The PDK used here is ASAP7 with modified .lib files: the timing, capacitance and power values were changed, while the .lef, .gds and wire RC files are unchanged. All results below are for the modified .lib, and differ from what the original PDK gives.

<file path="src/rtl/keypad_entry_ctrl.sv">
// keypad_entry_ctrl: turns keypad scanner code strobes into a multi-digit entry with valid/ready hand-off
// Optional same-key repeat filter enabled by defining KEYPAD_REPEAT_FILTER_EN.
module keypad_entry_ctrl #(
    parameter int          DIGITS      = 4,
    parameter logic [3:0]  ENTER_CODE  = 4'hF,
    parameter logic [3:0]  CLEAR_CODE  = 4'hE,
    parameter logic [3:0]  BKSP_CODE   = 4'hD,
    parameter logic [31:0] TIMEOUT_CNT = 32'd499_999_999,
    parameter logic [31:0] REPEAT_CNT  = 32'd49_999_999
) (
    input  logic                          i_Clk,
    input  logic                          i_Rst,
    input  logic [3:0]                    i_Num,
    input  logic                          i_fDone,
    input  logic                          i_Ready,
    output logic [4*DIGITS-1:0]           o_Value,
    output logic [$clog2(DIGITS+1)-1:0]   o_Count,
    output logic                          o_Valid,
    output logic                          o_Overflow,
    output logic                          o_Timeout,
    output logic [1:0]                    debug_State
);
    localparam int CW = $clog2(DIGITS + 1);
    localparam logic [CW-1:0] FULL = CW'(DIGITS);

    typedef enum logic [1:0] {S_IDLE = 2'b00, S_ENTRY = 2'b01, S_PRESENT = 2'b10} state_t;

    state_t              state, state_n;
    logic [4*DIGITS-1:0] value_n;
    logic [CW-1:0]       count_n;
    logic [31:0]         idle, idle_n;
    logic                pend, key, ovf_n, tmo_n;

`ifdef KEYPAD_REPEAT_FILTER_EN
    logic [3:0]  last_code;
    logic        last_vld;
    logic [31:0] rep_cnt;

    assign key = pend && !(last_vld && i_Num == last_code && rep_cnt < REPEAT_CNT);

    // remember the last code that passed the filter and how long ago it did
    always_ff @(posedge i_Clk or posedge i_Rst)
        if (i_Rst) begin
            last_code <= 4'h0;
            last_vld  <= 1'b0;
            rep_cnt   <= 32'd0;
        end else if (key) begin
            last_code <= i_Num;
            last_vld  <= 1'b1;
            rep_cnt   <= 32'd0;
        end else if (rep_cnt < REPEAT_CNT) begin
            rep_cnt <= rep_cnt + 32'd1;
        end
`else
    assign key = pend;
`endif

    assign debug_State = state;

    // next-state and buffer update; the sampled code is i_Num in the cycle after i_fDone
    always_comb begin
        state_n = state;
        value_n = o_Value;
        count_n = o_Count;
        idle_n  = 32'd0;
        ovf_n   = 1'b0;
        tmo_n   = 1'b0;
        case (state)
            S_IDLE, S_ENTRY: begin
                if (key) begin
                    if (i_Num == CLEAR_CODE) begin
                        value_n = '0;
                        count_n = '0;
                        state_n = S_IDLE;
                    end else if (i_Num == BKSP_CODE) begin
                        if (o_Count != '0) begin
                            value_n = {4'h0, o_Value[4*DIGITS-1:4]};
                            count_n = o_Count - 1'b1;
                            state_n = (o_Count == CW'(1)) ? S_IDLE : S_ENTRY;
                        end
                    end else if (i_Num == ENTER_CODE) begin
                        state_n = (o_Count != '0) ? S_PRESENT : state;
                    end else if (o_Count == FULL) begin
                        ovf_n = 1'b1;
                    end else begin
                        value_n = {o_Value[4*DIGITS-5:0], i_Num};
                        count_n = o_Count + 1'b1;
                        state_n = S_ENTRY;
                    end
                end else if (state == S_ENTRY) begin
                    if (TIMEOUT_CNT != 32'd0 && idle == TIMEOUT_CNT) begin
                        value_n = '0;
                        count_n = '0;
                        state_n = S_IDLE;
                        tmo_n   = 1'b1;
                    end else begin
                        idle_n = idle + 32'd1;
                    end
                end
            end
            S_PRESENT: begin
                if (i_Ready) begin
                    value_n = '0;
                    count_n = '0;
                    state_n = S_IDLE;
                end
            end
            default: begin
                value_n = '0;
                count_n = '0;
                state_n = S_IDLE;
            end
        endcase
    end

    // state, buffer and registered outputs
    always_ff @(posedge i_Clk or posedge i_Rst)
        if (i_Rst) begin
            state      <= S_IDLE;
            o_Value    <= '0;
            o_Count    <= '0;
            o_Valid    <= 1'b0;
            o_Overflow <= 1'b0;
            o_Timeout  <= 1'b0;
            pend       <= 1'b0;
            idle       <= 32'd0;
        end else begin
            state      <= state_n;
            o_Value    <= value_n;
            o_Count    <= count_n;
            o_Valid    <= (state_n == S_PRESENT);
            o_Overflow <= ovf_n;
            o_Timeout  <= tmo_n;
            pend       <= i_fDone;
            idle       <= idle_n;
        end
endmodule
</file>
<file path="config.mk">
export PLATFORM = asap7
export DESIGN_NAME = keypad_entry_ctrl
export DESIGN_NICKNAME = d
export VERILOG_FILES = /design/src/rtl/keypad_entry_ctrl.sv
export SDC_FILE = /design/constraint.sdc
export NUM_CORES = 1
export LEC_CHECK = 0
export ABC_AREA = 1
export BC_NLDM_LIB_FILES = /design/modified/asap7sc7p5t_AO_RVT_FF_nldm_211120.lib /design/modified/asap7sc7p5t_INVBUF_RVT_FF_nldm_220122.lib /design/modified/asap7sc7p5t_OA_RVT_FF_nldm_211120.lib /design/modified/asap7sc7p5t_SIMPLE_RVT_FF_nldm_211120.lib /design/modified/asap7sc7p5t_SEQ_RVT_FF_nldm_220123.lib
export BUFFER_PORTS_ARGS = -buffer_cell BUFx2_ASAP7_75t_R
export CORE_UTILIZATION = 55
export CORNER = BC
export CTS_CLUSTER_SIZE = 24
export DETAILED_ROUTE_END_ITERATION = 16
export PLACE_DENSITY = 0.84
export SKIP_LAST_GASP = 1
export SYNTH_ARGS = -nofsm -noshare
export SYNTH_HDL_FRONTEND = slang
export SYNTH_SLANG_ARGS = --single-unit
export TNS_END_PERCENT = 50
</file>
<file path="constraint.sdc">
# times in ps, capacitances in fF
create_clock -name i_Clk -period 450 [get_ports i_Clk]
set_clock_uncertainty 15 [all_clocks]
set_input_delay 45 -clock i_Clk [delete_from_list [all_inputs] [get_ports i_Clk]]
set_output_delay 45 -clock i_Clk [all_outputs]
set_load 3 [all_outputs]
</file>
<file path="asap7_excerpts/config.mk">
# Some lines of asap7/config.mk
# The design's config.mk overrides what is set with ?=.
export DONT_USE_CELLS          = *x1p*_ASAP7* *xp*_ASAP7*
export DONT_USE_CELLS          += SDF* ICG*
export IO_PLACER_H             ?= M4
export IO_PLACER_V             ?= M5
export MIN_ROUTING_LAYER       ?= M2
export MIN_CLK_ROUTING_LAYER   ?= M4
export MAX_ROUTING_LAYER       ?= M7
</file>
<file path="asap7_excerpts/tech.lef">
# Some lines of asap7/lef/asap7_tech_1x_201209.lef
LAYER M2
  TYPE ROUTING ;
  DIRECTION HORIZONTAL ;
  WIDTH 0.018 ;
  PITCH 0.045 0.036 ;
END M2
LAYER M3
  TYPE ROUTING ;
  DIRECTION VERTICAL ;
  PITCH 0.036 ;
  WIDTH 0.018 ;
END M3
LAYER M4
  TYPE ROUTING ;
  DIRECTION HORIZONTAL ;
  PITCH 0.048 ;
  WIDTH 0.024 ;
END M4
LAYER M5
  TYPE ROUTING ;
  DIRECTION VERTICAL ;
  PITCH 0.048 ;
  WIDTH 0.024 ;
END M5
LAYER M6
  TYPE ROUTING ;
  DIRECTION HORIZONTAL ;
  PITCH 0.064 ;
  WIDTH 0.032 ;
END M6
LAYER M7
  TYPE ROUTING ;
  DIRECTION VERTICAL ;
  PITCH 0.064 ;
  WIDTH 0.032 ;
  TYPE ROUTING ;
  DIRECTION VERTICAL ;
END M7
# Some lines of asap7/lef/asap7sc7p5t_28_R_1x_220121a.lef
SITE asap7sc7p5t
  CLASS CORE ;
  SIZE 0.054 BY 0.270 ;
END asap7sc7p5t
</file>
<file path="asap7_excerpts/setRC.tcl">
# Some lines of asap7/setRC.tcl
# kohm/um and fF/um, for estimates until the routed wires are extracted.
set_layer_rc -layer M2 -resistance 4.62311E-02 -capacitance 1.84542E-01
set_layer_rc -layer M3 -resistance 3.63251E-02 -capacitance 1.53955E-01
set_layer_rc -layer M4 -resistance 2.03083E-02 -capacitance 1.89434E-01
set_layer_rc -layer M5 -resistance 1.93005E-02 -capacitance 1.71593E-01
set_layer_rc -layer M6 -resistance 1.18619E-02 -capacitance 1.76146E-01
set_layer_rc -layer M7 -resistance 1.25311E-02 -capacitance 1.47030E-01
set_wire_rc -signal -resistance 3.23151E-02 -capacitance 1.73323E-01
set_wire_rc -clock -resistance 5.13971E-02 -capacitance 1.44549E-01
</file>
<file path="asap7_excerpts/modified/cells.lib">
/* Modified .lib (not the original ASAP7 values) */
/* An excerpt, not the whole library; the values are the modified ones that the flow read. Cells:
   for some kinds of gate, the type with the most total area after synthesis (run 1). Some cells of
   the worst setup path after synthesis (run 1) are included. Some of that path's arcs have their
   delay table, with only the index points near the path's slews and loads. Further tables are
   examples, with their first few index points only. All files have the units and conditions of the
   first. Everything else is left out. */
/* /design/modified/asap7sc7p5t_AO_RVT_FF_nldm_211120.lib (modified) */
library (asap7sc7p5t_AO_RVT_FF_nldm_211120) {
  delay_model : table_lookup;
  capacitive_load_unit (1,ff);
  leakage_power_unit : "1pW";
  time_unit : "1ps";
  voltage_unit : "1V";
  nom_voltage : 0.77;
  lu_table_template (delay_template_7x7_x1) {
    variable_1 : input_net_transition;
    variable_2 : total_output_net_capacitance;
  }
  power_lut_template (power_template_7x7_x1) {
    variable_1 : input_transition_time;
    variable_2 : total_output_net_capacitance;
  }
  cell (AOI21x1_ASAP7_75t_R) {
    area : 0.11664;
    leakage_power () {
      value : 40.3963;
    }
    pin (Y) {
      direction : output;
      function : "(!A1 * !B) + (!A2 * !B)";
      max_capacitance : 23.04;
      timing () {
        related_pin : "A2";
        timing_sense : negative_unate;
        timing_type : combinational;
        cell_rise (delay_template_7x7_x1) {
          index_1 ("10, 20");
          index_2 ("0.72, 1.44");
          values ( \
            "10.355, 12.5821", \
            "12.4897, 15.0628" \
          );
        }
      }
      internal_power () {
        related_pin : "B";
        when : "(!A1 * !A2)";
        rise_power (power_template_7x7_x1) {
          index_1 ("5, 10, 20");
          index_2 ("0.36, 0.72");
          values ( \
            "0.305312, 0.309807", \
            "0.300174, 0.302668", \
            "0.304164, 0.305056" \
          );
        }
      }
    }
    pin (A1) {
      direction : input;
      capacitance : 1.30178;
    }
    pin (A2) {
      direction : input;
      capacitance : 1.14426;
    }
    pin (B) {
      direction : input;
      capacitance : 1.3037;
    }
  }
}
/* /design/modified/asap7sc7p5t_INVBUF_RVT_FF_nldm_220122.lib (modified) */
library (asap7sc7p5t_INVBUF_RVT_FF_nldm_211120) {
  lu_table_template (delay_template_7x7_x1) {
    variable_1 : input_net_transition;
    variable_2 : total_output_net_capacitance;
  }
  cell (BUFx2_ASAP7_75t_R) {
    area : 0.0729;
    leakage_power () {
      value : 55.6663;
    }
    pin (Y) {
      direction : output;
      function : "A";
      max_capacitance : 92.16;
    }
    pin (A) {
      direction : input;
      capacitance : 0.669369;
    }
  }
  cell (BUFx3_ASAP7_75t_R) {
    area : 0.08748;
    pin (Y) {
      direction : output;
      function : "A";
      max_capacitance : 92.16;
      timing () {
        related_pin : "A";
        timing_sense : positive_unate;
        timing_type : combinational;
        cell_rise (delay_template_7x7_x1) {
          index_1 ("5, 10, 20, 40");
          index_2 ("11.52, 23.04");
          values ( \
            "19.12, 28.2716", \
            "20.4446, 29.5974", \
            "22.8361, 31.9919", \
            "26.181, 35.2962" \
          );
        }
      }
    }
    pin (A) {
      direction : input;
      capacitance : 0.804475;
    }
  }
  cell (INVx1_ASAP7_75t_R) {
    area : 0.04374;
    leakage_power () {
      value : 24.7883;
    }
    pin (Y) {
      direction : output;
      function : "!A";
      max_capacitance : 46.08;
      timing () {
        related_pin : "A";
        timing_sense : negative_unate;
        timing_type : combinational;
        cell_fall (delay_template_7x7_x1) {
          index_1 ("20, 40, 80");
          index_2 ("2.88, 5.76");
          values ( \
            "17.3743, 25.7115", \
            "22.6201, 32.9724", \
            "29.0654, 43.1085" \
          );
        }
      }
    }
    pin (A) {
      direction : input;
      capacitance : 0.779436;
    }
  }
}
/* /design/modified/asap7sc7p5t_OA_RVT_FF_nldm_211120.lib (modified) */
library (asap7sc7p5t_OA_RVT_FF_nldm_211120) {
  lu_table_template (delay_template_7x7_x1) {
    variable_1 : input_net_transition;
    variable_2 : total_output_net_capacitance;
  }
  cell (OAI21x1_ASAP7_75t_R) {
    area : 0.11664;
    leakage_power () {
      value : 34.7983;
    }
    pin (Y) {
      direction : output;
      function : "(!A1 * !A2) + (!B)";
      max_capacitance : 46.08;
      timing () {
        related_pin : "A1";
        timing_sense : negative_unate;
        timing_type : combinational;
        cell_rise (delay_template_7x7_x1) {
          index_1 ("5, 10, 20");
          index_2 ("0.72, 1.44, 2.88");
          values ( \
            "8.61523, 10.7802, 14.9691", \
            "10.3164, 12.4474, 16.6491", \
            "13.1553, 15.7912, 20.292" \
          );
        }
      }
    }
    pin (A1) {
      direction : input;
      capacitance : 1.32595;
    }
    pin (A2) {
      direction : input;
      capacitance : 1.15444;
    }
    pin (B) {
      direction : input;
      capacitance : 1.47541;
    }
  }
}
/* /design/modified/asap7sc7p5t_SIMPLE_RVT_FF_nldm_211120.lib (modified) */
library (asap7sc7p5t_SIMPLE_RVT_FF_nldm_250407) {
  lu_table_template (delay_template_7x7) {
    variable_1 : input_net_transition;
    variable_2 : total_output_net_capacitance;
  }
  power_lut_template (power_template_7x7) {
    variable_1 : input_transition_time;
    variable_2 : total_output_net_capacitance;
  }
  cell (AND3x1_ASAP7_75t_R) {
    area : 0.08748;
    cell_leakage_power : 27.0826;
    leakage_power () {
      value : 27.0826;
    }
    pin (Y) {
      direction : output;
      function : "(A * B * C)";
      max_capacitance : 46.08;
      timing () {
        related_pin : "A";
        timing_sense : positive_unate;
        timing_type : combinational;
        cell_rise (delay_template_7x7) {
          index_1 ("5, 10, 20");
          index_2 ("0.72, 1.44");
          values ( \
            "19.2413, 22.3685", \
            "20.7752, 23.885", \
            "23.8159, 26.942" \
          );
        }
      }
    }
    pin (A) {
      direction : input;
      capacitance : 0.561857;
    }
    pin (B) {
      direction : input;
      capacitance : 0.526704;
    }
    pin (C) {
      direction : input;
      capacitance : 0.555059;
    }
  }
  cell (NAND2x1_ASAP7_75t_R) {
    area : 0.08748;
    cell_leakage_power : 37.2416;
    leakage_power () {
      value : 37.2416;
    }
    pin (Y) {
      direction : output;
      function : "(!A) + (!B)";
      max_capacitance : 46.08;
      timing () {
        related_pin : "B";
        timing_sense : negative_unate;
        timing_type : combinational;
        cell_rise (delay_template_7x7) {
          index_1 ("10, 20, 40");
          index_2 ("0.72, 1.44, 2.88, 5.76");
          values ( \
            "11.0035, 13.9821, 19.5852, 30.4976", \
            "14.1651, 18.1044, 24.3434, 35.2759", \
            "18.7949, 23.9559, 32.1464, 44.96" \
          );
        }
      }
    }
    pin (A) {
      direction : input;
      capacitance : 0.971082;
    }
    pin (B) {
      direction : input;
      capacitance : 0.972495;
    }
  }
  cell (NOR2x1_ASAP7_75t_R) {
    area : 0.08748;
    cell_leakage_power : 20.6428;
    leakage_power () {
      value : 20.6428;
    }
    pin (Y) {
      direction : output;
      function : "(!A * !B)";
      max_capacitance : 46.08;
      internal_power () {
        related_pin : "B";
        rise_power (power_template_7x7) {
          index_1 ("5, 10");
          index_2 ("0.72, 1.44, 2.88");
          values ( \
            "0.425427, 0.435259, 0.443166", \
            "0.414496, 0.42265, 0.433394" \
          );
        }
      }
    }
    pin (A) {
      direction : input;
      capacitance : 1.07855;
    }
    pin (B) {
      direction : input;
      capacitance : 1.09315;
    }
  }
  cell (NOR3x1_ASAP7_75t_R) {
    area : 0.16038;
    pin (Y) {
      direction : output;
      function : "(!A * !B * !C)";
      max_capacitance : 46.08;
      timing () {
        related_pin : "A";
        timing_sense : negative_unate;
        timing_type : combinational;
        cell_fall (delay_template_7x7) {
          index_1 ("20, 40");
          index_2 ("0.72, 1.44, 2.88");
          values ( \
            "10.6656, 13.3698, 17.7753", \
            "13.4428, 16.9278, 22.6449" \
          );
        }
      }
    }
    pin (A) {
      direction : input;
      capacitance : 1.42088;
    }
    pin (B) {
      direction : input;
      capacitance : 1.38253;
    }
    pin (C) {
      direction : input;
      capacitance : 1.34363;
    }
  }
  cell (OR4x1_ASAP7_75t_R) {
    area : 0.10206;
    cell_leakage_power : 28.6818;
    leakage_power () {
      value : 28.6818;
    }
    pin (Y) {
      direction : output;
      function : "(A) + (B) + (C) + (D)";
      max_capacitance : 46.08;
      timing () {
        related_pin : "A";
        timing_sense : positive_unate;
        timing_type : combinational;
        cell_rise (delay_template_7x7) {
          index_1 ("5, 10");
          index_2 ("0.72, 1.44, 2.88");
          values ( \
            "10.4719, 12.634, 16.689", \
            "11.9681, 14.1329, 18.1997" \
          );
        }
      }
    }
    pin (A) {
      direction : input;
      capacitance : 0.762039;
    }
    pin (B) {
      direction : input;
      capacitance : 0.711828;
    }
    pin (C) {
      direction : input;
      capacitance : 0.710307;
    }
    pin (D) {
      direction : input;
      capacitance : 0.731314;
    }
  }
  cell (TIEHIx1_ASAP7_75t_R) {
    area : 0.04374;
    cell_leakage_power : 0.484314;
    leakage_power () {
      value : 0.484314;
    }
    pin (H) {
      direction : output;
      function : "1";
    }
  }
  cell (XOR2x2_ASAP7_75t_R) {
    area : 0.16038;
    cell_leakage_power : 82.0144;
    leakage_power () {
      value : 82.0144;
    }
    pin (Y) {
      direction : output;
      function : "(A * !B) + (!A * B)";
      max_capacitance : 92.16;
      timing () {
        related_pin : "A";
        timing_sense : non_unate;
        timing_type : combinational;
        cell_rise (delay_template_7x7) {
          index_1 ("5, 10");
          index_2 ("1.44, 2.88");
          values ( \
            "28.8692, 32.1002", \
            "30.703, 33.9391" \
          );
        }
      }
    }
    pin (A) {
      direction : input;
      capacitance : 1.09541;
    }
    pin (B) {
      direction : input;
      capacitance : 1.18991;
    }
  }
}
/* /design/modified/asap7sc7p5t_SEQ_RVT_FF_nldm_220123.lib (modified) */
library (asap7sc7p5t_SEQ_RVT_FF_nldm_220123) {
  lu_table_template (delay_template_7x7) {
    variable_1 : input_net_transition;
    variable_2 : total_output_net_capacitance;
  }
  power_lut_template (passive_power_template_7x1) {
    variable_1 : input_transition_time;
  }
  cell (DFFASRHQNx1_ASAP7_75t_R) {
    area : 0.37908;
    leakage_power () {
      value : 122.029;
    }
    pin (QN) {
      direction : output;
      function : "IQN";
      max_capacitance : 46.08;
      timing () {
        related_pin : "CLK";
        timing_sense : non_unate;
        timing_type : rising_edge;
        cell_rise (delay_template_7x7) {
          index_1 ("5, 10");
          index_2 ("2.88, 5.76, 11.52");
          values ( \
            "41.2118, 49.8252, 64.4773", \
            "42.5717, 51.1834, 65.8684" \
          );
        }
      }
    }
    pin (CLK) {
      direction : input;
      capacitance : 0.523278;
      internal_power () {
        when : "(!D * !RESETN * !SETN * !QN)";
        rise_power (passive_power_template_7x1) {
          index_1 ("5, 10");
          values ( \
            "0.19401, 0.191203" \
          );
        }
      }
    }
    pin (D) {
      direction : input;
      capacitance : 0.648366;
    }
    pin (RESETN) {
      direction : input;
      capacitance : 0.835025;
    }
    pin (SETN) {
      direction : input;
      capacitance : 1.21104;
    }
    ff (IQN,IQNN) {
      clear : "!SETN";
      clocked_on : "CLK";
      next_state : "!D";
      preset : "!RESETN";
    }
  }
}
</file>
Results with the modified .lib:
### Word level (Yosys, flattened, before mapping)

Index checks and enable logic that the tools add are counted.

* flip-flop bits (word level): 57
* output and inout port bits: 24

* equality and inequality tests: 15
* add/subtract/negate cells: 3
* reduce and logical (&&, ||, !) cells: 4
* mux-type cells: 46

Operators by type and width (number)
* 16-bit two-way mux: 9
* 32-bit two-way mux: 4
* 32-bit by 1-bit adder with 32-bit output, second input constant: 1
* 32-bit by 29-bit == test with 1-bit output, second input constant: 1
* 16-bit case mux with 2 select lines: 1
* 3-bit two-way mux: 9
* 2-bit two-way mux: 10
* 5-bit != test, second input constant: 3
* 4-bit == test, second input constant: 3
* 1-bit two-way mux: 11
* 3-bit != test, second input constant: 2
* 3-bit case mux with 2 select lines: 1
* 6-bit AND reduction: 1
* 2-bit == test, second input constant: 2
* 2-bit case mux with 2 select lines: 1
* 3-bit by 1-bit adder with 3-bit output, second input constant: 1
* 3-bit by 1-bit == test with 1-bit output, second input constant: 1
* 3-bit == test, second input constant: 1
* 3-bit nonzero test: 1
* 3-bit by 1-bit subtractor with 3-bit output, second input constant: 1
* 2-bit by 1-bit == test with 1-bit output, second input constant: 1
* 2-bit logical NOT: 1
* 2-bit != test, second input constant: 1
* 2-bit OR reduction: 1

### Longest topological paths before layout

Gate-level depths: netlist (run 1).

* word-level depth: 8
* gate-level depth with buffers: 11
* depth with buffers taken out: 10

### Worst setup path before layout (run 1)

Ideal clock, no wire load.

* path type: reg2reg
* start: register idle[10]
* end: register o_Value[2]
* stages on the path, launching flop included: 11
* path buffers: 2
* arrival: 223.0 ps
* data required time: 421.6 ps
* path slack: 198.6 ps
* setup time: 13.4 ps
* cells stage by stage: DFFASRHQNx1 INVx1 NAND2x1 NOR2x1 NAND2x1 NOR3x1 AOI21x1 BUFx3 BUFx3 NOR3x1 NOR2x2

* cells in the longest elaborated chain, start to end: 3

Ends and longest elaborated chain
* from (decl): line 31 `logic [31:0] idle, idle_n;`
* from (signal assigned): line 135 `idle <= idle_n;`
* 32-bit by 29-bit == test with 1-bit output: line 91 `if (TIMEOUT_CNT != 32'd0 && idle == TIMEOUT_CNT) begin`
* 3-bit != test (no source line)
* 6-bit AND reduction (no source line)
* to (signal assigned): line 129 `o_Value <= value_n;`
* to (decl): line 16 `output logic [4*DIGITS-1:0] o_Value,`

No other way between the ends.
A chain may end at the register's enable or synchronous reset.

### Cells and area after synthesis (run 1), for the excerpt's cell types

Cells by type
* DFFASRHQNx1: number 56, area 21.228 µm²
* NOR2x1: number 94, area 8.223 µm²
* NOR3x1: number 29, area 4.651 µm²
* AOI21x1: number 28, area 3.266 µm²
* NAND2x1: number 37, area 3.237 µm²
* INVx1: number 62, area 2.712 µm²
* OAI21x1: number 19, area 2.216 µm²
* AND3x1: number 19, area 1.662 µm²
* XOR2x2: number 10, area 1.604 µm²
* OR4x1: number 11, area 1.123 µm²
* BUFx2: number 8, area 0.583 µm²
* BUFx3: number 3, area 0.262 µm²
* TIEHIx1: number 1, area 0.044 µm²
* other types (19): number 65, area 8.194 µm²
* all cells: number 442, area 59.005 µm²

### Cell delays on the worst setup path before layout (run 1)

Ideal clock, no wire load.

* path type: reg2reg
* clock arrival at the launching flip-flop: 0.0 ps

Arc by arc
* DFFASRHQNx1: timing arc CLK -> QN, edge in and out rise -> rise, input slew 0.0 ps, output load 4.46 fF, arc delay 44.6 ps, output arrival 44.6 ps
* INVx1: timing arc A -> Y, edge in and out rise -> fall, input slew 32.4 ps, output load 3.22 fF, arc delay 21.8 ps, output arrival 66.3 ps
* NAND2x1: timing arc B -> Y, edge in and out fall -> rise, input slew 27.5 ps, output load 1.09 fF, arc delay 18.2 ps, output arrival 84.5 ps
* NOR2x1: timing arc B -> Y, edge in and out rise -> fall, input slew 23.2 ps, output load 0.97 fF, arc delay 10.8 ps, output arrival 95.4 ps
* NAND2x1: timing arc B -> Y, edge in and out fall -> rise, input slew 12.2 ps, output load 3.39 fF, arc delay 22.6 ps, output arrival 117.9 ps
* NOR3x1: timing arc B -> Y, edge in and out rise -> fall, input slew 36.6 ps, output load 1.14 fF, arc delay 18.1 ps, output arrival 136.0 ps
* AOI21x1: timing arc A2 -> Y, edge in and out fall -> rise, input slew 19.2 ps, output load 0.80 fF, arc delay 12.6 ps, output arrival 148.6 ps
* BUFx3: timing arc A -> Y, edge in and out rise -> rise, input slew 16.1 ps, output load 12.17 fF, arc delay 22.4 ps, output arrival 171.1 ps
* BUFx3: timing arc A -> Y, edge in and out rise -> rise, input slew 24.3 ps, output load 14.21 fF, arc delay 25.7 ps, output arrival 196.8 ps
* NOR3x1: timing arc A -> Y, edge in and out rise -> fall, input slew 28.0 ps, output load 2.09 fF, arc delay 17.0 ps, output arrival 213.8 ps
* NOR2x2: timing arc A -> Y, edge in and out fall -> rise, input slew 23.4 ps, output load 0.65 fF, arc delay 9.2 ps, output arrival 223.0 ps

* arrival: 223.0 ps
* data required time: 421.6 ps
* path slack: 198.6 ps

Results with the modified .lib:
==> results.rst, run 1 <==
.. list-table::
   :header-rows: 1

   * - Metric
     - Value
   * - WP data arrival
     - 359 ps
   * - Cell Area, Synth
     - 59.0 um2
   * - Final count of pins violating max slew
     - 0
   * - Critical Path Source Type
     - flop
   * - Unrepaired setup endpoints after global routing
     - false
   * - Type of destination of the critical path
     - flop
   * - Mapped Cells
     - 442
   * - Clock tree buffer depth
     - 2
   * - Required time of the critical path
     - 464 ps
   * - Number of optimization iterations in the first detailed-route pass
     - 3
   * - Chip Height
     - 12.4 um
   * - Largest delay share family, worst path
     - simple AND/OR/NAND/NOR gates
   * - Yosys warns
     - 1
   * - Detailed router's first-iteration violation count
     - 60
   * - Largest fanout on the critical path
     - 21
   * - Sequential cell fraction of total power
     - 0.287
   * - Final-report setup violation count
     - 0
   * - Static leakage
     - 15.1 nW
   * - Share of power burned in the clock network
     - 0.282
   * - Number of global-route vias before repair
     - 3769
   * - Number of vias after detailed routing
     - 3926
   * - Number of buffer cells added on primary ports
     - 31
   * - Number of distinct library cells after synthesis
     - 32
   * - Clock-pin slew reported for the worst setup and hold paths after clock tree synthesis
     - 33 ps
   * - Maximum frequency from static timing analysis
     - 2.89 GHz
   * - Crit path top cell by count
     - NOR2x2
   * - Hold buffer count at CTS
     - 2
   * - Clock tree from TritonCTS
     - built
   * - Post-placement cell area
     - 65.0 um2
   * - Logic gate share of total power
     - 0.430
   * - GP Congestion
     - 0.527
   * - Transition time of the tightest slew-check pin
     - 248 ps
   * - Internal power
     - 157 uW
   * - Effective utilization at floorplan
     - 0.558
   * - Final hold viol count
     - 0
   * - Count of antenna-violating nets left after detailed routing
     - 0
   * - Num CTS Buffers
     - 5
   * - Routed wire per std cell
     - 1.75 um
   * - Result of the run
     - finished, final reports clean
   * - Switching Fraction
     - 0.529
   * - Most common flop cell mapped by yosys
     - DFFASRHQNx1
   * - Total routed wirelength
     - 1.06 mm
   * - Critical path type
     - reg2reg
   * - Worst min path class
     - in2reg
   * - Finished layout cell area
     - 65.8 um2
   * - Fraction of final layout cells with drive strength greater than 1
     - 0.180
   * - Sw Pwr
     - 177 uW
   * - Sum of overflow across all layers after global routing
     - 0
   * - Leading cell types in the layout, fill and taps excluded
     - 94 x NOR2x1, 61 x INVx1, 56 x DFFASRHQNx1, 56 x TIEHIx1, 39 x BUFx2
   * - Die Wd
     - 12.4 um
   * - Floorplan die area
     - 153 um2
   * - Total Nets Final
     - 535
   * - Max stage delay on crit path
     - 52 ps
   * - # Post-CTS Setup Buffers
     - 0
   * - Crit path max-delay cell type
     - INVx5
   * - Count of clock tree sinks
     - 56
   * - Total routing usage reported by global routing
     - 0.0880
   * - Sum of negative setup slack
     - 0 ps
   * - Number of H-tree levels
     - 2
   * - Post-Route Utilization
     - 0.622
   * - Antenna cell count
     - 0
   * - Via/cell ratio
     - 6.50
   * - Relative slew margins
     - 0.223
   * - Floorplan row count
     - 38
   * - CP cell instances
     - INVx3, NOR2x2, INVx2, AOI21x1, INVx4, NOR2x2, NOR2x2, INVx5, NOR3x1, NOR2x2
   * - Worst path buffer plus inverter count
     - 4
   * - Worst supply voltage drop on vdd
     - 2.84 mV
   * - I/O Pins
     - 32
   * - Avg Synthesized Cell Area
     - 0.133 um2
   * - Pin count of the biggest net entering global routing
     - 57
   * - Total power density per cell area
     - 5080 nW/um2
   * - Core Footprint
     - 106 um2
   * - Clock Root Buffer
     - BUFx2
   * - Commonest non-fill, non-tap cell in the layout
     - NOR2x1
   * - # resized after CTS
     - 0
   * - Total of max-cap violations
     - 0
   * - Clock period minus worst slack
     - 345 ps
   * - Wire length of the first global-routing pass
     - 1.74 mm
   * - Register area share after synthesis
     - 0.360
   * - Number of DRC violations after detailed routing
     - 0
   * - Final worst path period share
     - 0.768
   * - Layout filler cell count
     - 572
   * - Hpwl dp
     - 822 um
   * - Synth-to-Final Area Change
     - 11.5%
   * - Share of synthesized registers carrying an async set or reset
     - 1.00
   * - Clock latency at the later pin of the worst-skew pair
     - 43 ps
   * - Post-synthesis sequential element count
     - 56
## metal layers
| layer | wire length [um] | global-route usage |
|---|---|---|
| M2 | 361 | 0.189 |
| M3 | 588 | 0.200 |
| M4 | 81 | 0.0220 |
| M5 | 24 | 0.0148 |
| M6 | 0 | 0 |
| M7 | 0 | 0 |
## cells in the mapped netlist (2+ instances only)
cell          n  area [um2]
NOR2x1       94        8.22
INVx1        62        2.71
DFFASRHQNx1  56        21.2
NAND2x1      37        3.24
NOR3x1       29        4.65
AOI21x1      28        3.27
AND3x1       19        1.66
OAI21x1      19        2.22
AND2x2       17        1.49
OR4x1        11        1.12
AOI211x1     10        1.75
XOR2x2       10        1.60
BUFx2         8       0.583
NOR2x2        8        1.17
NAND3x1       4       0.642
BUFx3         3       0.262
NAND2x2       3       0.437
OA21x2        3       0.306
OR3x1         3       0.262
XNOR2x2       3       0.481
AND4x1        2       0.204
AO21x1        2       0.175
INVx2         2       0.117
## path summary, 6_finish.rpt
| check | start | to | slack [ps] | depth (start not counted) |
|---|---|---|---|---|
| min in group asynchronous | i_Rst | idle[31]$_DFF_PP0_ | 35 | 2 |
| max reg2reg | o_Valid$_DFF_PP0_ | o_Value[3]$_DFFE_PP0P_ | 105 | 10 |
| max in group asynchronous | i_Rst | idle[3]$_DFF_PP0_ | 328 | 2 |
| min reg2reg | o_Value[14]$_DFFE_PP0P_ | o_Value[14]$_DFFE_PP0P_ | 39 | 3 |
| min | i_fDone | key$_DFF_PP0_ | 7 | 3 |
| max | o_Valid$_DFF_PP0_ | o_Value[3]$_DFFE_PP0P_ | 105 | 10 |
## area by class of cell
cell class	count	area [um2]	share of cell area
well taps	76	2.22	0.0337
repair buffers	36	2.73	0.0414
flip-flops and latches	56	21.2	0.323
tie cells	56	2.45	0.0372
multi-input cells	305	33.4	0.507
inverters	67	3.11	0.0472
clock inverters	1	0.0875	0.00133
clock buffers	7	0.612	0.00930
## state kept, by name, indices dropped and copies added, names as in the netlist
signal / flops
debug_State: 1
idle: 32
o_Value: 16
o_Valid: 1
o_Timeout: 1
o_Overflow: 1
o_Count: 3
key: 1
## cell families after synthesis
kind of cell | after synthesis | synth area share
AOI/OAI and AO/OA | 64 | 0.137
and+or+nand+nor | 228 | 0.393
xor gates and xnor gates | 13 | 0.0353
DFF | 56 | 0.360
other | 1 | 0.000741
buffers and inverters | 80 | 0.0736
## tightest hold or removal path, stage by stage
cell,delay [ps]
BUFx2,10
BUFx2,11
BUFx2,11
## through the flow
step	hold WS (ps)	instances	total power, mW	setup WS (ps)
4_1_cts	7.90	604	0.335	114
3_5_place_dp	31.4	594	0.242	118
3_3_place_gp	31.4	594	0.240	123
5_1_grt	5.59	604	0.348	94.0
6_report	7.13	604	0.334	105
2_1_floorplan	21.1	497	0.214	199
## power by group through the flow
stage / clock (mW) / sequential (mW) / combinational, mW
finish: 0.0943 / 0.0960 / 0.144
global route: 0.0989 / 0.0971 / 0.152
floorplan: 0 / 0.0967 / 0.118
detailed placement: 0 / 0.0984 / 0.144
CTS: 0.0946 / 0.0961 / 0.144
global placement: 0 / 0.0981 / 0.142
Power figures use the tool's default switching activity.
==> run 2, diff against run 1 <==
==> constraint.sdc (replaced) <==
# times in ps, capacitances in fF
create_clock -name i_Clk -period 330 [get_ports i_Clk]
set_clock_uncertainty 15 [all_clocks]
set_input_delay 33 -clock i_Clk [delete_from_list [all_inputs] [get_ports i_Clk]]
set_output_delay 33 -clock i_Clk [all_outputs]
set_load 3 [all_outputs]
Results with the modified .lib:
==> run 2 against run 1 <==
Against the previous run:
- utilization is 0.91 points higher
- register-to-register slack worse by 61 ps
- sequential power is 36% higher
- first-iteration DRC count is 18% lower
- cell count is 1.2% higher
- sequential share of layout area is 0.46 points lower
- worst hold slack worse by 2.5 ps
- flip-flop and latch count stayed put
- global-route usage is 0.16 points lower
- total power is 51% higher
- worst setup slack worse by 61 ps
==> results.rst, run 2 (synthesized netlist as in run 1, its figures left out) <==
.. list-table::
   :header-rows: 1

   * - Metric
     - Value
   * - Critical register-to-register path endpoint
     - o_Value[8]$_DFFE_PP0P_
   * - Hpwl dp
     - 807 um
   * - Hold Crit Depth
     - 4
   * - Total routed wirelength
     - 1.03 mm
   * - Num CTS Buffers
     - 5
   * - Post-Route Utilization
     - 0.631
   * - Relative slew margins
     - 0.512
   * - GP Congestion
     - 0.541
   * - Leading cell types in the layout, fill and taps excluded
     - 94 x NOR2x1, 61 x INVx1, 56 x DFFASRHQNx1, 56 x TIEHIx1, 40 x BUFx2
   * - Clock tree from TritonCTS
     - built
   * - Largest fanout on the critical path
     - 12
   * - Clock-pin slew reported for the worst setup and hold paths after clock tree synthesis
     - 36 ps
   * - Commonest non-fill, non-tap cell in the layout
     - NOR2x1
   * - Final count of pins violating max slew
     - 0
   * - # Post-CTS Setup Buffers
     - 0
   * - Routed wire length on M4
     - 88 um
   * - Total power density per cell area
     - 7580 nW/um2
   * - Routed wire per std cell
     - 1.68 um
   * - Layout filler cell count
     - 534
   * - Number of optimization iterations in the first detailed-route pass
     - 3
   * - Register with the highest flop count
     - idle
   * - Sum of overflow across all layers after global routing
     - 0
   * - Chip Height
     - 12.4 um
   * - Final worst path period share
     - 0.869
   * - Die Wd
     - 12.4 um
   * - Sum of negative setup slack
     - 0 ps
   * - Finished layout cell area
     - 66.8 um2
   * - Pin count of the biggest net entering global routing
     - 37
   * - Number of DRC violations after detailed routing
     - 0
   * - Total routing usage reported by global routing
     - 0.0864
   * - Endpoint of the worst hold path
     - key$_DFF_PP0_
   * - Count of clock tree sinks
     - 56
   * - Final-report setup violation count
     - 0
   * - Number of buffer cells added on primary ports
     - 31
   * - Number of global-route vias before repair
     - 3751
   * - Routed M3 length
     - 532 um
   * - Detailed router's first-iteration violation count
     - 49
   * - Maximum frequency from static timing analysis
     - 3.49 GHz
   * - Unrepaired setup endpoints after global routing
     - false
   * - Total of max-cap violations
     - 0
   * - Core Footprint
     - 106 um2
   * - Source of the worst hold timing path
     - i_fDone
   * - Wire length of the first global-routing pass
     - 1.73 mm
   * - Floorplan die area
     - 153 um2
   * - Clock Root Buffer
     - BUFx2
   * - Clock period minus worst slack
     - 287 ps
   * - Pre-CTS worst setup slack
     - 49.0 ps
   * - Static leakage
     - 15.7 nW
   * - Via/cell ratio
     - 6.34
   * - Highest Signal Layer
     - M5
   * - Clock latency at the later pin of the worst-skew pair
     - 41 ps
   * - Clock tree buffer depth
     - 2
   * - Number of H-tree levels
     - 2
   * - Synth-to-Final Area Change
     - 13.2%
   * - Fraction of final layout cells with drive strength greater than 1
     - 0.191
   * - Transition time of the tightest slew-check pin
     - 156 ps
   * - WP data arrival
     - 302 ps
   * - Worst supply voltage drop on vdd
     - 4.31 mV
   * - Depth of the worst register-to-register path
     - 9
   * - Type of destination of the critical path
     - flop
   * - Length of routed wiring on M2
     - 381 um
   * - Number of flip-flops in the largest register
     - 32
   * - Largest registers
     - idle x32, o_Value x16, o_Count x3
   * - Required time of the critical path
     - 346 ps
   * - Post-route worst setup slack
     - 43.3 ps
   * - Worst flop-to-flop path startpoint
     - idle[10]$_DFF_PP0_
   * - Reg-to-reg setup timing slack
     - 43 ps
   * - Critical path type
     - reg2reg
   * - Result of the run
     - finished, final reports clean
   * - Critical Path Source Type
     - flop
   * - Effective utilization at floorplan
     - 0.558
   * - Total Nets Final
     - 542
   * - Final hold viol count
     - 0
   * - Worst min path class
     - in2reg
   * - Number of vias after detailed routing
     - 3872
   * - Antenna cell count
     - 0
   * - I/O Pins
     - 32
   * - Floorplan row count
     - 38
   * - Count of antenna-violating nets left after detailed routing
     - 0
   * - Post-placement cell area
     - 65.3 um2
run 2: what timing repair did:
item,4_1_cts,5_1_grt
hold endpoints to repair,2,0
hold buffers,4,0
gates resized for setup,0,0
run 2: where the power goes:
| part | total (mW) | switching [mW] | internal (mW) | leakage, nW |
|---|---|---|---|---|
| registers | 0.131 | 0.0161 | 0.114 | 3.81 |
| logic | 0.198 | 0.138 | 0.0592 | 11.3 |
| clock network | 0.178 | 0.0900 | 0.0880 | 0.639 |
run 2: worst max-delay path, stage by stage, from the launching register on:
cell	delay, ps
DFFASRHQNx1	53
INVx1	24
NAND2x1	20
NOR2x1	12
NAND2x1	24
NOR3x1	19
AOI21x1	42
BUFx3	34
NOR3x1	17
NOR2x1	11
run 2: metrics by stage:
| step | hold WS [ps] | cells | total power [mW] |
|---|---|---|---|
| 2_1_floorplan | 9.13 | 497 | 0.292 |
| 3_3_place_gp | 19.0 | 599 | 0.328 |
| 3_5_place_dp | 19.2 | 599 | 0.331 |
| 4_1_cts | 3.70 | 611 | 0.509 |
| 5_1_grt | 2.28 | 611 | 0.527 |
| 6_report | 4.66 | 611 | 0.506 |
run 2: how the worst max path moves through the flow:
stage	startpoint	end	cells past startpoint
after floorplan	idle[10]$_DFF_PP0_	o_Value[2]$_DFFE_PP0P_	10
after global placement	idle[10]$_DFF_PP0_	o_Value[15]$_DFFE_PP0P_	9
after detailed placement	idle[10]$_DFF_PP0_	o_Value[8]$_DFFE_PP0P_	9
after CTS	idle[10]$_DFF_PP0_	o_Value[8]$_DFFE_PP0P_	9
after global routing	idle[10]$_DFF_PP0_	o_Value[6]$_DFFE_PP0P_	9
final	idle[10]$_DFF_PP0_	o_Value[8]$_DFFE_PP0P_	9
run 2: per-layer routing:
layer,vias to the layer above,global-route usage
M6,0,0
M5,0,0.0170
M7,-,0
M3,181,0.183
M4,31,0.0169
M1,1532,-
M2,2128,0.203
run 2: layout make-up:
class / count / area [um2] / share of cell area
repair buffers: 43 / 3.25 / 0.0487
multi-input cells: 305 / 33.4 / 0.500
inverters: 67 / 3.11 / 0.0465
clock inverters: 1 / 0.102 / 0.00153
tie cells: 56 / 2.45 / 0.0367
well taps: 76 / 2.22 / 0.0332
flip-flops and latches: 56 / 21.2 / 0.318
clock buffers: 7 / 1.04 / 0.0155
==> run 3, diff against run 2 <==
--- a/config.mk
+++ b/config.mk
@@ -5,14 +5,15 @@
 export SDC_FILE = /design/constraint.sdc
 export NUM_CORES = 1
 export LEC_CHECK = 0
-export ABC_AREA = 1
 export BC_NLDM_LIB_FILES = /design/modified/asap7sc7p5t_AO_RVT_FF_nldm_211120.lib /design/modified/asap7sc7p5t_INVBUF_RVT_FF_nldm_220122.lib /design/modified/asap7sc7p5t_OA_RVT_FF_nldm_211120.lib /design/modified/asap7sc7p5t_SIMPLE_RVT_FF_nldm_211120.lib /design/modified/asap7sc7p5t_SEQ_RVT_FF_nldm_220123.lib
 export BUFFER_PORTS_ARGS = -buffer_cell BUFx2_ASAP7_75t_R
-export CORE_UTILIZATION = 55
+export CELL_PAD_IN_SITES_DETAIL_PLACEMENT = 1
+export CELL_PAD_IN_SITES_GLOBAL_PLACEMENT = 2
+export CORE_UTILIZATION = 41
 export CORNER = BC
 export CTS_CLUSTER_SIZE = 24
 export DETAILED_ROUTE_END_ITERATION = 16
-export PLACE_DENSITY = 0.84
+export PLACE_DENSITY = 0.9
 export SKIP_LAST_GASP = 1
 export SYNTH_ARGS = -nofsm -noshare
 export SYNTH_HDL_FRONTEND = slang
Results with the modified .lib:
==> run 3 against run 2 <==
Against the previous run:
- via count shrank 17%
- clock power fell by 27%
- worst setup slack worse by 27 ps
- count of clock-buffer cells in the layout did not move
- synthesized cell count down 30%
- critical path type unchanged
- largest cell class is now flip-flops and latches
- largest power group unchanged
==> results.rst, run 3 <==
.. list-table::
   :header-rows: 1

   * - Metric
     - Value
   * - Total Power Consumption
     - 410 uW
   * - Register area share after synthesis
     - 0.477
   * - Number of global-route vias before repair
     - 3122
   * - Number of vias after detailed routing
     - 3224
   * - Simple-gate share of the synthesized area
     - 0.308
   * - Result of the run
     - finished, final reports clean
   * - Type of destination of the critical path
     - flop
   * - Combinational family with the most area after synthesis
     - simple AND/OR/NAND/NOR gates
   * - Detailed router's first-iteration violation count
     - 102
   * - Max stage delay on crit path
     - 54 ps
   * - Post-synthesis sequential element count
     - 56
   * - Final count of pins violating max slew
     - 0
   * - Clock-pin slew reported for the worst setup and hold paths after clock tree synthesis
     - 32 ps
   * - Worst min path class
     - in2reg
   * - Chip Height
     - 12.4 um
   * - Hold Worst Slack
     - 6.52 ps
   * - Synth-to-Final Area Change
     - 16.3%
   * - Clock Root Buffer
     - BUFx2
   * - Clock tree from TritonCTS
     - built
   * - Avg Synthesized Cell Area
     - 0.144 um2
   * - Total of max-cap violations
     - 0
   * - Cell with the most instances after synthesis
     - DFFASRHQNx1
   * - Number of buffer cells added on primary ports
     - 31
   * - Routed M3 length
     - 452 um
   * - Unrepaired setup endpoints after global routing
     - false
   * - Length of routed wiring on M2
     - 368 um
   * - Post-route worst setup slack
     - 15.9 ps
   * - Total Nets Final
     - 408
   * - Instance count after placement with tap cells included
     - 466
   * - Critical path type
     - reg2reg
   * - Share of synthesized registers carrying an async set or reset
     - 1.00
   * - Yosys top cell area share
     - 0.477
   * - Number of optimization iterations in the first detailed-route pass
     - 4
   * - Number of H-tree levels
     - 2
   * - Sum of negative setup slack
     - 0 ps
   * - Number of flip-flops in the largest register
     - 32
   * - Largest fanout on the critical path
     - 9
   * - Pre-CTS worst setup slack
     - 25.6 ps
   * - Total routed wirelength
     - 905 um
   * - Final-report setup violation count
     - 0
   * - Yosys warns
     - 1
   * - Count of non-filler cells in the finished layout
     - 476
   * - Adder-cell share of the synthesized area
     - 0
   * - Maximum frequency from static timing analysis
     - 3.18 GHz
   * - Most common flop cell mapped by yosys
     - DFFASRHQNx1
   * - Fraction of final layout cells with drive strength greater than 1
     - 0.233
   * - Transition time of the tightest slew-check pin
     - 134 ps
   * - Antenna cell count
     - 0
   * - Required time of the critical path
     - 343 ps
   * - Internal power
     - 213 uW
   * - Number of distinct library cells after synthesis
     - 31
   * - Cell Area, Synth
     - 44.5 um2
   * - Post-synth top area cell
     - DFFASRHQNx1
   * - Area share of xor/xnor cells in the synthesized design
     - 0.0324
   * - Crit path top cell by count
     - OR3x1
   * - Effective utilization at floorplan
     - 0.418
   * - Footprint of the multi-input gates
     - 20.3 um2
   * - Synth area leaders
     - DFFASRHQNx1 48%, AND3x1 8.5%, OAI21x1 5.5%
   * - Critical Path Source Type
     - flop
   * - Hpwl dp
     - 663 um
   * - Floorplan row count
     - 38
   * - Num CTS Buffers
     - 5
   * - Register with the highest flop count
     - idle
   * - Sequential cell fraction of total power
     - 0.311
   * - Static leakage
     - 12.1 nW
   * - Logic gate share of total power
     - 0.370
   * - I/O Pins
     - 32
   * - Layout filler cell count
     - 735
   * - Sum of overflow across all layers after global routing
     - 0
   * - Pin count of the biggest net entering global routing
     - 35
   * - WP data arrival
     - 327 ps
   * - Largest registers
     - idle x32, o_Value x16, o_Count x3
   * - Floorplan die area
     - 154 um2
   * - Count of clock tree sinks
     - 56
   * - GP Congestion
     - 0.531
   * - Fraction of the mapped netlist area in compound gates
     - 0.115
   * - Sequential cell area
     - 21.2 um2
   * - Share of power burned in the clock network
     - 0.319
   * - Crit path max-delay cell type
     - DFFASRHQNx1
   * - Switching Fraction
     - 0.481
   * - CP cell instances
     - OR5x2, OR3x1, OR3x1, OR5x1, XOR2x2, AND2x2
   * - Number of DRC violations after detailed routing
     - 0
   * - Routed wire per std cell
     - 1.90 um
   * - Final worst path period share
     - 0.952
   * - Routed wire length on M4
     - 56 um
   * - Mapped Cells
     - 309
   * - Worst supply voltage drop on vdd
     - 3.52 mV
   * - Clock period minus worst slack
     - 314 ps
   * - Die Wd
     - 12.4 um
   * - Synth cell count leaders
     - 56 x DFFASRHQNx1, 43 x AND3x1, 37 x INVx1
   * - Final hold viol count
     - 0
   * - Clock latency at the later pin of the worst-skew pair
     - 40 ps
   * - # resized after CTS
     - 0
   * - Count of antenna-violating nets left after detailed routing
     - 0
   * - Total routing usage reported by global routing
     - 0.0762
   * - Wire length of the first global-routing pass
     - 1.53 mm
   * - Relative slew margins
     - 0.580
   * - Core Footprint
     - 106 um2
   * - Total power density per cell area
     - 7920 nW/um2
   * - Via/cell ratio
     - 6.77
   * - Sw Pwr
     - 197 uW
   * - Clock tree buffer depth
     - 2
   * - Leading cell types in the layout, fill and taps excluded
     - 56 x DFFASRHQNx1, 56 x TIEHIx1, 43 x AND3x1, 39 x BUFx2, 36 x INVx1
-- run 3: changes by cell type in the layout (fill, tap and decap cells not counted), sizes merged, moves of 17 or more --
cell,previous run,this run
NOR2,102,4
INV,68,37
NOR3,29,0
AOI21,28,1
AND3,19,43
NAND2,40,22
OR3,3,20
-- run 3: path summary, 6_finish.rpt --
path	cells past startpoint	end	slack, ps	from
max	6	idle[31]$_DFF_PP0_	16	idle[0]$_DFF_PP0_
min	4	key$_DFF_PP0_	7	i_fDone
max reg2reg	6	idle[31]$_DFF_PP0_	16	idle[0]$_DFF_PP0_
min reg2reg	1	o_Value[12]$_DFFE_PP0P_	24	o_Value[12]$_DFFE_PP0P_
max in group asynchronous	3	o_Value[13]$_DFFE_PP0P_	216	i_Rst
min in group asynchronous	2	idle[6]$_DFF_PP0_	8	i_Rst
-- run 3: per-layer routing --
metal | global-route usage | vias up | share of wire
M2 | 0.180 | 1834 | 0.41
M5 | 0.0223 | 0 | 0.030
M6 | 0 | 0 | 0
M7 | 0 | - | 0
M3 | 0.154 | 145 | 0.50
M4 | 0.0163 | 34 | 0.062
M1 | - | 1211 | -
-- run 3: final cells by class --
cell class | count | share of cell area
repair buffers | 42 | 0.0615
tie cells | 56 | 0.0474
inverters | 37 | 0.0316
multi-input cells | 202 | 0.392
flip-flops and latches | 56 | 0.410
well taps | 76 | 0.0429
clock buffers | 7 | 0.0138
-- run 3: per-stage QoR --
step | util | cell area [um2]
after floorplan | - | 46.9
after global placement | 0.477 | 50.8
after detailed placement | 0.477 | 50.8
after CTS | 0.486 | 51.7
after global routing | 0.486 | 51.7
final | 0.486 | 51.7
-- run 3: critical path: cells and delay by family (launching register included) --
kind                      cells  cell delay, ps
xor gates and xnor gates      1              33
and+or+nand+nor               5             196
DFF                           1              54
-- run 3: kinds of logic (layout without fill, tap and decap cells) --
group | count (synthesis) | count (layout)
AOI/OAI and AO/OA | 46 | 46
xor gates and xnor gates | 9 | 9
buffers and inverters | 50 | 86
DFF | 56 | 56
other | 1 | 56
and+or+nand+nor | 147 | 147
-- run 3: repair_timing --
| item | CTS | global route |
|---|---|---|
| hold buffers | 3 | 0 |
| setup buffers | 0 | 0 |
| endpoints found under the setup margin | 0 | 0 |
| endpoints found under the hold margin | 1 | 0 |
-- run 3: power by group through the flow --
stage | registers, mW | logic, mW | clock network [mW]
after detailed placement | 0.131 | 0.151 | 0
after global routing | 0.129 | 0.160 | 0.139
after CTS | 0.128 | 0.153 | 0.133
after global placement | 0.130 | 0.150 | 0
after floorplan | 0.127 | 0.121 | 0
final | 0.128 | 0.152 | 0.130
